`src/rtl/led_frame_buffer.sv`:
```
// Double-buffered 16x16 palette frame store feeding the WS2812 driver.
// Optional FB_AUTOCLEAR_EN: zero the new back buffer automatically after every swap.
module led_frame_buffer #(
  parameter logic [7:0]  BRIGHT    = 8'd4,
  parameter int unsigned CLEAR_LEN = 256
) (
  input  logic        clock,
  input  logic        reset,
  input  logic        wr_valid,
  output logic        wr_ready,
  input  logic [3:0]  wr_x,
  input  logic [3:0]  wr_y,
  input  logic [1:0]  wr_pix,
  input  logic        clear_req,
  input  logic        commit,
  input  logic        drv_busy,
  output logic        frame_start,
  input  logic [7:0]  rd_led,
  output logic [23:0] rd_color,
  output logic        front_sel
);

  typedef enum logic [1:0] {IDLE, CLEAR, WAIT_SWAP, SWAP} state_t;

  localparam logic [7:0] CLR_LAST = 8'(CLEAR_LEN - 1);

  state_t     state;
  logic [7:0] clr_ctr;
  logic       commit_pend;

  logic [1:0] mem_a [256];
  logic [1:0] mem_b [256];

  logic       mem_we;
  logic [7:0] mem_addr;
  logic [1:0] mem_data;
  logic [3:0] wr_col;
  logic [1:0] rd_pix;

  // Arrays are held in physical LED order: serpentine mapping is applied on
  // the write side, so the driver's read indexes the front array directly.
  assign wr_col = wr_y[0] ? wr_x : ~wr_x;

  always_comb begin
    mem_we   = 1'b0;
    mem_addr = {wr_y, wr_col};
    mem_data = wr_pix;
    if (state == IDLE && wr_valid && wr_ready) begin
      mem_we = 1'b1;
    end else if (state == CLEAR) begin
      mem_we   = 1'b1;
      mem_addr = clr_ctr;
      mem_data = '0;
    end
  end

  always_ff @(posedge clock) begin
    if (reset) begin
      mem_a <= '{default: '0};
      mem_b <= '{default: '0};
    end else if (mem_we) begin
      if (front_sel) mem_a[mem_addr] <= mem_data;
      else           mem_b[mem_addr] <= mem_data;
    end
  end

  assign rd_pix = front_sel ? mem_b[rd_led] : mem_a[rd_led];

  always_comb begin
    rd_color = '0;
    case (rd_pix)
      2'd1:    rd_color = {BRIGHT, BRIGHT, BRIGHT};
      2'd2:    rd_color = {BRIGHT, 8'h00, 8'h00};
      2'd3:    rd_color = {8'h00, BRIGHT, 8'h00};
      default: rd_color = '0;
    endcase
  end

  always_ff @(posedge clock) begin
    if (reset) begin
      state       <= IDLE;
      clr_ctr     <= '0;
      commit_pend <= 1'b0;
      wr_ready    <= 1'b0;
      frame_start <= 1'b0;
      front_sel   <= 1'b0;
    end else begin
      frame_start <= 1'b0;
      case (state)
        IDLE: begin
          wr_ready <= 1'b1;
          if (clear_req) begin
            state       <= CLEAR;
            clr_ctr     <= '0;
            commit_pend <= commit;
            wr_ready    <= 1'b0;
          end else if (commit) begin
            state    <= WAIT_SWAP;
            wr_ready <= 1'b0;
          end
        end
        CLEAR: begin
          clr_ctr <= clr_ctr + 8'd1;
          if (commit) commit_pend <= 1'b1;
          if (clr_ctr == CLR_LAST) begin
            commit_pend <= 1'b0;
            if (commit_pend || commit) begin
              state <= WAIT_SWAP;
            end else begin
              state    <= IDLE;
              wr_ready <= 1'b1;
            end
          end
        end
        WAIT_SWAP: begin
          if (!drv_busy) state <= SWAP;
        end
        SWAP: begin
          front_sel   <= ~front_sel;
          frame_start <= 1'b1;
`ifdef FB_AUTOCLEAR_EN
          state       <= CLEAR;
          clr_ctr     <= '0;
          commit_pend <= 1'b0;
`else
          state       <= IDLE;
          wr_ready    <= 1'b1;
`endif
        end
        default: state <= IDLE;
      endcase
    end
  end

endmodule

```
`config.mk`:
```
export PLATFORM = asap7
export DESIGN_NAME = led_frame_buffer
export DESIGN_NICKNAME = d
export VERILOG_FILES = /design/src/rtl/led_frame_buffer.sv
export SDC_FILE = /design/constraint.sdc
export NUM_CORES = 2
export LEC_CHECK = 0
export BUFFER_PORTS_ARGS = -buffer_cell BUFx2_ASAP7_75t_R
export CORE_MARGIN = 0.5
export CORE_UTILIZATION = 30
export CORNER = TC
export CTS_CLUSTER_SIZE = 20
export DETAILED_ROUTE_END_ITERATION = 16
export PLACE_DENSITY = 0.46
export SYNTH_ARGS = -nofsm -noshare
export SYNTH_HDL_FRONTEND = slang
export SYNTH_SLANG_ARGS = --single-unit
```
`constraint.sdc`:
```
# times in ps, capacitances in fF
create_clock -name clock -period 561 [get_ports clock]
set_input_delay 84.15 -clock clock [delete_from_list [all_inputs] [get_ports clock]]
set_output_delay 84.15 -clock clock [all_outputs]
set_load 0.5 [all_outputs]
```
## Word level (Yosys, flattened, before mapping)

Cells that the tools add are included.

| word-level totals | value |
|---|---|
| register bits after elaboration | 1038 |
| word-level logic and storage cells | 589 |
| output and inout port bits | 27 |
| input port bits | 24 |

| operators by class | value |
|---|---|
| reduce and logical (&&, ||, !) cells | 13 |
| order comparisons | 3 |
| add/subtract/negate cells | 1 |
| multiplexer cells | 37 |
| equality and inequality tests | 13 |
| bitwise operators | 4 |

Operators with widths:

| kind | count |
|---|---|
| 512-bit bitwise mux | 2 |
| 19-bit case mux with 3 select lines | 1 |
| 2-bit binary-select mux with 8-bit select | 2 |
| 2-bit 2-to-1 mux | 13 |
| 8-bit 2-to-1 mux | 3 |
| 9-bit greater-or-equal comparator, second input constant | 2 |
| 8-bit NOT with 9-bit output | 2 |
| 2-bit demux with 8-bit select | 1 |
| 8-bit case mux with 2 select lines | 1 |
| 1-bit 2-to-1 mux | 10 |
| 9-bit by 1-bit less-than comparator with 1-bit output, second input constant | 1 |
| 3-bit AND reduction | 3 |
| 8-bit by 1-bit adder with 8-bit output, second input constant | 1 |
| 2-bit == test, second input constant | 4 |
| 8-bit == test, second input constant | 1 |
| 2-bit case mux with 4 select lines | 1 |
| 2-bit inequality test, second input constant | 3 |
| 2-bit AND reduction | 3 |
| 2-bit by 1-bit == test with 1-bit output, second input constant | 2 |
| 4-bit 2-to-1 mux | 1 |
| 4-bit NOT | 1 |
| 1-bit logical AND | 3 |
| 3-bit by 2-bit inequality test with 1-bit output, second input constant | 1 |
| 3-bit inequality test, second input constant | 1 |
| 8 further kinds | 8 |

## Longest topological paths before layout

| logic depth | value |
|---|---|
| depth in word-level cells | 10 |
| mapped depth | 14 |
| depth with buffers taken out | 9 |

## Worst setup path before layout

Ideal clock, no wire load.

| path | value |
|---|---|
| path type | input to output |
| start point | input rd_led[0] |
| end point | output rd_color[18] |
| arrival time | 401.7 ps |
| data required time | 476.8 ps |
| setup slack | 75.1 ps |
| stages | 13 |
| buffers on the path | 4 |
| path through | BUFx6f INVx3 BUFx3 BUFx3 BUFx2 AO21x1 AOI211x1 OA221x2 AO21x1 OA221x2 OAI22x1 OR3x2 XNOR2x1 |

| on the way | value |
|---|---|
| cells in the longest elaborated chain, start to end | 7 |
| elaborated cells on any way between the ends | 12 |
| classes of those cells | eq/ne (3); mux (8); bitwise (1) |

RTL lines:

| item | RTL line | source |
|---|---|---|
| start, declared | 18 | `input logic [7:0] rd_led,` |
| 8-bit NOT with 9-bit output (not written as such) (*) | 67 | `assign rd_pix = front_sel ? mem_b[rd_led] : mem_a[rd_led];` |
| 2-bit binary-select mux with 8-bit select | 67 |  |
| 2-bit 2-to-1 mux (not written as such) (2 in series) | 67 |  |
| 2-bit 2-to-1 mux (*) | 67 |  |
| 2-bit == test or 2-bit by 1-bit == test with 1-bit output (tied branches) | 71 | `case (rd_pix)` |
| 19-bit case mux with 3 select lines (*) | 71 |  |
| end, declared | 19 | `output logic [23:0] rd_color,` |

Mark *: on every way between the ends. The rest lies on a longest branch, timed or not. The select of a mux whose other input is x is not followed.

## Worst setup path after layout

Ends and elaborated chain as after synthesis.

==> summary.md <==
| Metric | Value |
|---|---|
| Status | `complete, but fails checks` |
| Failing checks | `negative setup slack` |
| Routed wire length per instance | `3.64 µm` |
| Max-Cap Viols | `0` |
| Final Hold Fails | `0` |
| DP HPWL | `13,900 µm` |
| Fillers | `12,300` |
| CORE AREA | `2830 µm²` |
| Crit Path Class | `input pin to output port` |
| Worst Setup End Kind | `output port` |
| CTS Buf Count | `61` |
| Finished Layout Cells | `6,286` |
| Final period util | `100%` |
| Reg area | `303 µm²` |
| Cell area after synthesis | `852 µm²` |
| Clock Tree Root | `BUFx16f` |
| Buffers on Ports | `29` |
| WL M2 | `10,300 µm` |
| Most common cell after layout, fill and taps aside | `AOI211x1` |
| Final Net Count | `5,678` |
| Startpoint types | `input pin` |
| Cells on worst reg2reg path | `9` |
| Syn Inst Count | `6,000` |
| Tmin final | `563 ps` |
| DP Cell Count | `6,170` |
| M3 WL | `11,200 µm` |
| Vias | `57,800` |
| Crit path from | `rd_led[0]` |
| Seq/Total Area, Yosys | `35.5%` |
| Share of cells above drive strength 1 | `21.2%` |
| Worst-Margin Slew | `294 ps` |
| Ranking of synthesized cells by area | `DFFHQNx1 (36%), AOI211x1 (24%), AND3x1 (11%)` |
| VDD IR max | `0.00422 V` |
| Post-synth top area share | `35.5%` |
| PwrDens | `5530 nW/µm²` |
| Leakage power | `730 nW` |
| Die area | `2950 µm²` |
| Async S/R FF share, synth | `0%` |
| Worst Clk Skew | `13.7 ps` |
| Die Wd | `54.3 µm` |
| Complex-gate fraction of the synthesized area | `34.2%` |
| # diodes | `0` |
| Via/cell ratio | `9.19` |
| Most used DFF post-synth | `DFFHQNx1` |
| Initial DRC Count | `1,266` |
| Die Y | `54.3 µm` |
| R2R Path Start | `state[0]$_SDFFE_PP0P_` |
| Setup TNS | `-2.39 ps` |
| Area share of fa/ha/maj cells after synthesis | `0%` |
| Crit path to | `rd_color[18]` |
| Post-synth cell types | `35` |
| First-pass GRT wire length | `33,100 µm` |
| Multi-input gate area | `487 µm²` |
| Antenna Violating Nets Remaining | `0` |
| H-tree levels | `2` |
| All-Layer GR Usage | `9.02%` |
| First drt pass iteration count | `4` |
| Xor/xnor cell area share of the yosys netlist | `0.0958%` |
| Yosys warns | `1` |
| CTS sink count | `1,038` |
| Most frequent cells in the layout | `AOI211x1 (1,151), AND3x1 (1,058), DFFHQNx1 (1,038)` |
| R2R Setup Slk | `48 ps` |
| Crit path max fanout | `13` |
| Skew-Pair Late Insertion Delay | `104 ps` |
| RSZ-0062 raised after global routing | `yes` |
| Starting Density | `30.1%` |
| M4 WL post-DR | `1170 µm` |
| Setup WS post-layout | `-1.59 ps` |
| Final WL | `22,900 µm` |
| Dominant cell type by area after synthesis | `DFFHQNx1` |
| Io pins | `51` |
| Slew margin rel. | `8.03%` |
| Area grow syn2layout | `4.00%` |
| Hold Path Class | `input pin to register` |
| Total gr overflow | `0` |
| Simple-gate share of the synthesized area | `22.8%` |
| CTS tree | `done` |
| Final Max Tran Viols | `0` |
| Critical Path AT | `478 ps` |
| Worst EP required | `477 ps` |
| Crit Reg-Reg Endpoint | `mem_b[322]$_SDFFE_PP0P_` |
| GPL Wtd Cong | `0.557` |
| FMAX | `1.78 GHz` |
| Vias in the first global route | `51,800` |
| Drt drc | `0` |
| Avg Cell Area, Syn | `0.142 µm²` |
| Largest family of logic cells by synthesized area | `compound AO/OA/AOI/OAI gates` |
| Final setup fails | `2` |
| Largest net degree at the start of global routing | `112` |
| Row count | `197` |
| Count of state elements after synthesis | `1,038` |
| Reg clk slew, reported paths | `16 ps` |
| Clock tree buffer depth | `3` |
## worst max-delay path: stages
cell,delay [ps]
BUFx12f,18
INVx13,12
BUFx12f,22
BUFx12f,32
BUFx12f,22
OA211x2,34
AOI211x1,16
OA33x2,41
AO21x1,31
OA221x2,24
OR2x2,19
AND4x2,45
XNOR2x1,27
BUFx3,18
## registers in the layout (all words and copies together), names as in the netlist
signal       flops
clr_ctr          8
front_sel        1
commit_pend      1
frame_start      1
wr_ready         1
mem_a          512
state            2
mem_b          512
## cells in the mapped netlist (3+ instances only)
library cell,count
DFFHQNx1,1038
NAND2x1,645
OA211x2,163
BUFx4f,7
AND2x2,151
OA221x2,49
AO21x1,179
OR3x1,15
AOI211x1,1151
XOR2x2,4
AND3x1,1058
AO33x2,20
OR4x1,3
OA33x2,27
NOR2x1,21
OAI21x1,191
INVx1,62
BUFx3,69
BUFx6f,12
BUFx2,692
AO221x1,84
OA21x2,11
OR2x2,320
AOI21x1,12
## worst min-delay path by stage
| stage | startpoint | end | cells past startpoint |
|---|---|---|---|
| floorplan | mem_a[0]$_SDFFE_PP0P_ | mem_a[0]$_SDFFE_PP0P_ | 1 |
| global placement | mem_b[64]$_SDFFE_PP0P_ | mem_b[64]$_SDFFE_PP0P_ | 1 |
| detailed placement | mem_b[368]$_SDFFE_PP0P_ | mem_b[368]$_SDFFE_PP0P_ | 1 |
| CTS | clear_req | wr_ready$_SDFFE_PP0P_ | 3 |
| global route | clear_req | wr_ready$_SDFFE_PP0P_ | 3 |
| finish | clear_req | wr_ready$_SDFFE_PP0P_ | 3 |
## where the power goes
group | switching [mW] | internal (mW) | total (mW)
clock | 0.820 | 1.23 | 2.05
sequential | 0.00555 | 2.20 | 2.21
combinational | 0.471 | 0.177 | 0.648
total | 1.30 | 3.61 | 4.90
## metrics by stage
stage / worst slack (ps) / total power, mW / area [µm²] / util [%] / hold WS (ps)
after global routing: -10.7 / 5.02 / 886 / 31.3 / 15.2
final: -1.59 / 4.90 / 886 / 31.3 / 20.9
after global placement: -27.4 / 2.92 / 850 / 30.0 / 57.2
after detailed placement: -24.8 / 2.92 / 850 / 30.0 / 57.1
after CTS: -6.39 / 4.93 / 884 / 31.2 / 3.24
after floorplan: 75.1 / 2.79 / 853 / - / 55.5
## metal layers
layer	GRT usage [%]	part of all wire [%]	vias up
M6	0	0	0
M4	1.22	5.1	154
M2	23.2	45	34400
M3	18.5	49	2081
M7	0	0	-
M5	0.801	1.1	0
M1	-	-	21200
## cell type report
class | instances | area share, %
tie | 21 | 0.104
sequential | 1038 | 34.2
timing repair buffer | 352 | 4.88
clock buffer | 97 | 3.53
tap | 593 | 1.95
inverter | 65 | 0.359
multi-input combinational | 4114 | 55.0
timing repair inverter | 1 | 0.0132
clock inverter | 5 | 0.0494
## logic make-up after synthesis
group,after synthesis
and+or+nand+nor,2219
AOI/OAI and AO/OA,1890
DFF,1038
buffers and inverters,847
xor gates and xnor gates,5
other,1
## timing repair
| action | CTS | global route |
|---|---|---|
| endpoints found under the hold margin | 1 | 0 |
| setup buffers | 5 | 3 |
| gates resized for setup | 25 | 28 |
| pin swaps | 16 | 20 |
| hold buffers | 1 | 0 |
| gates cloned | 4 | 2 |
| endpoints found under the setup margin | 3 | 3 |
Power figures use the tool's default switching activity.
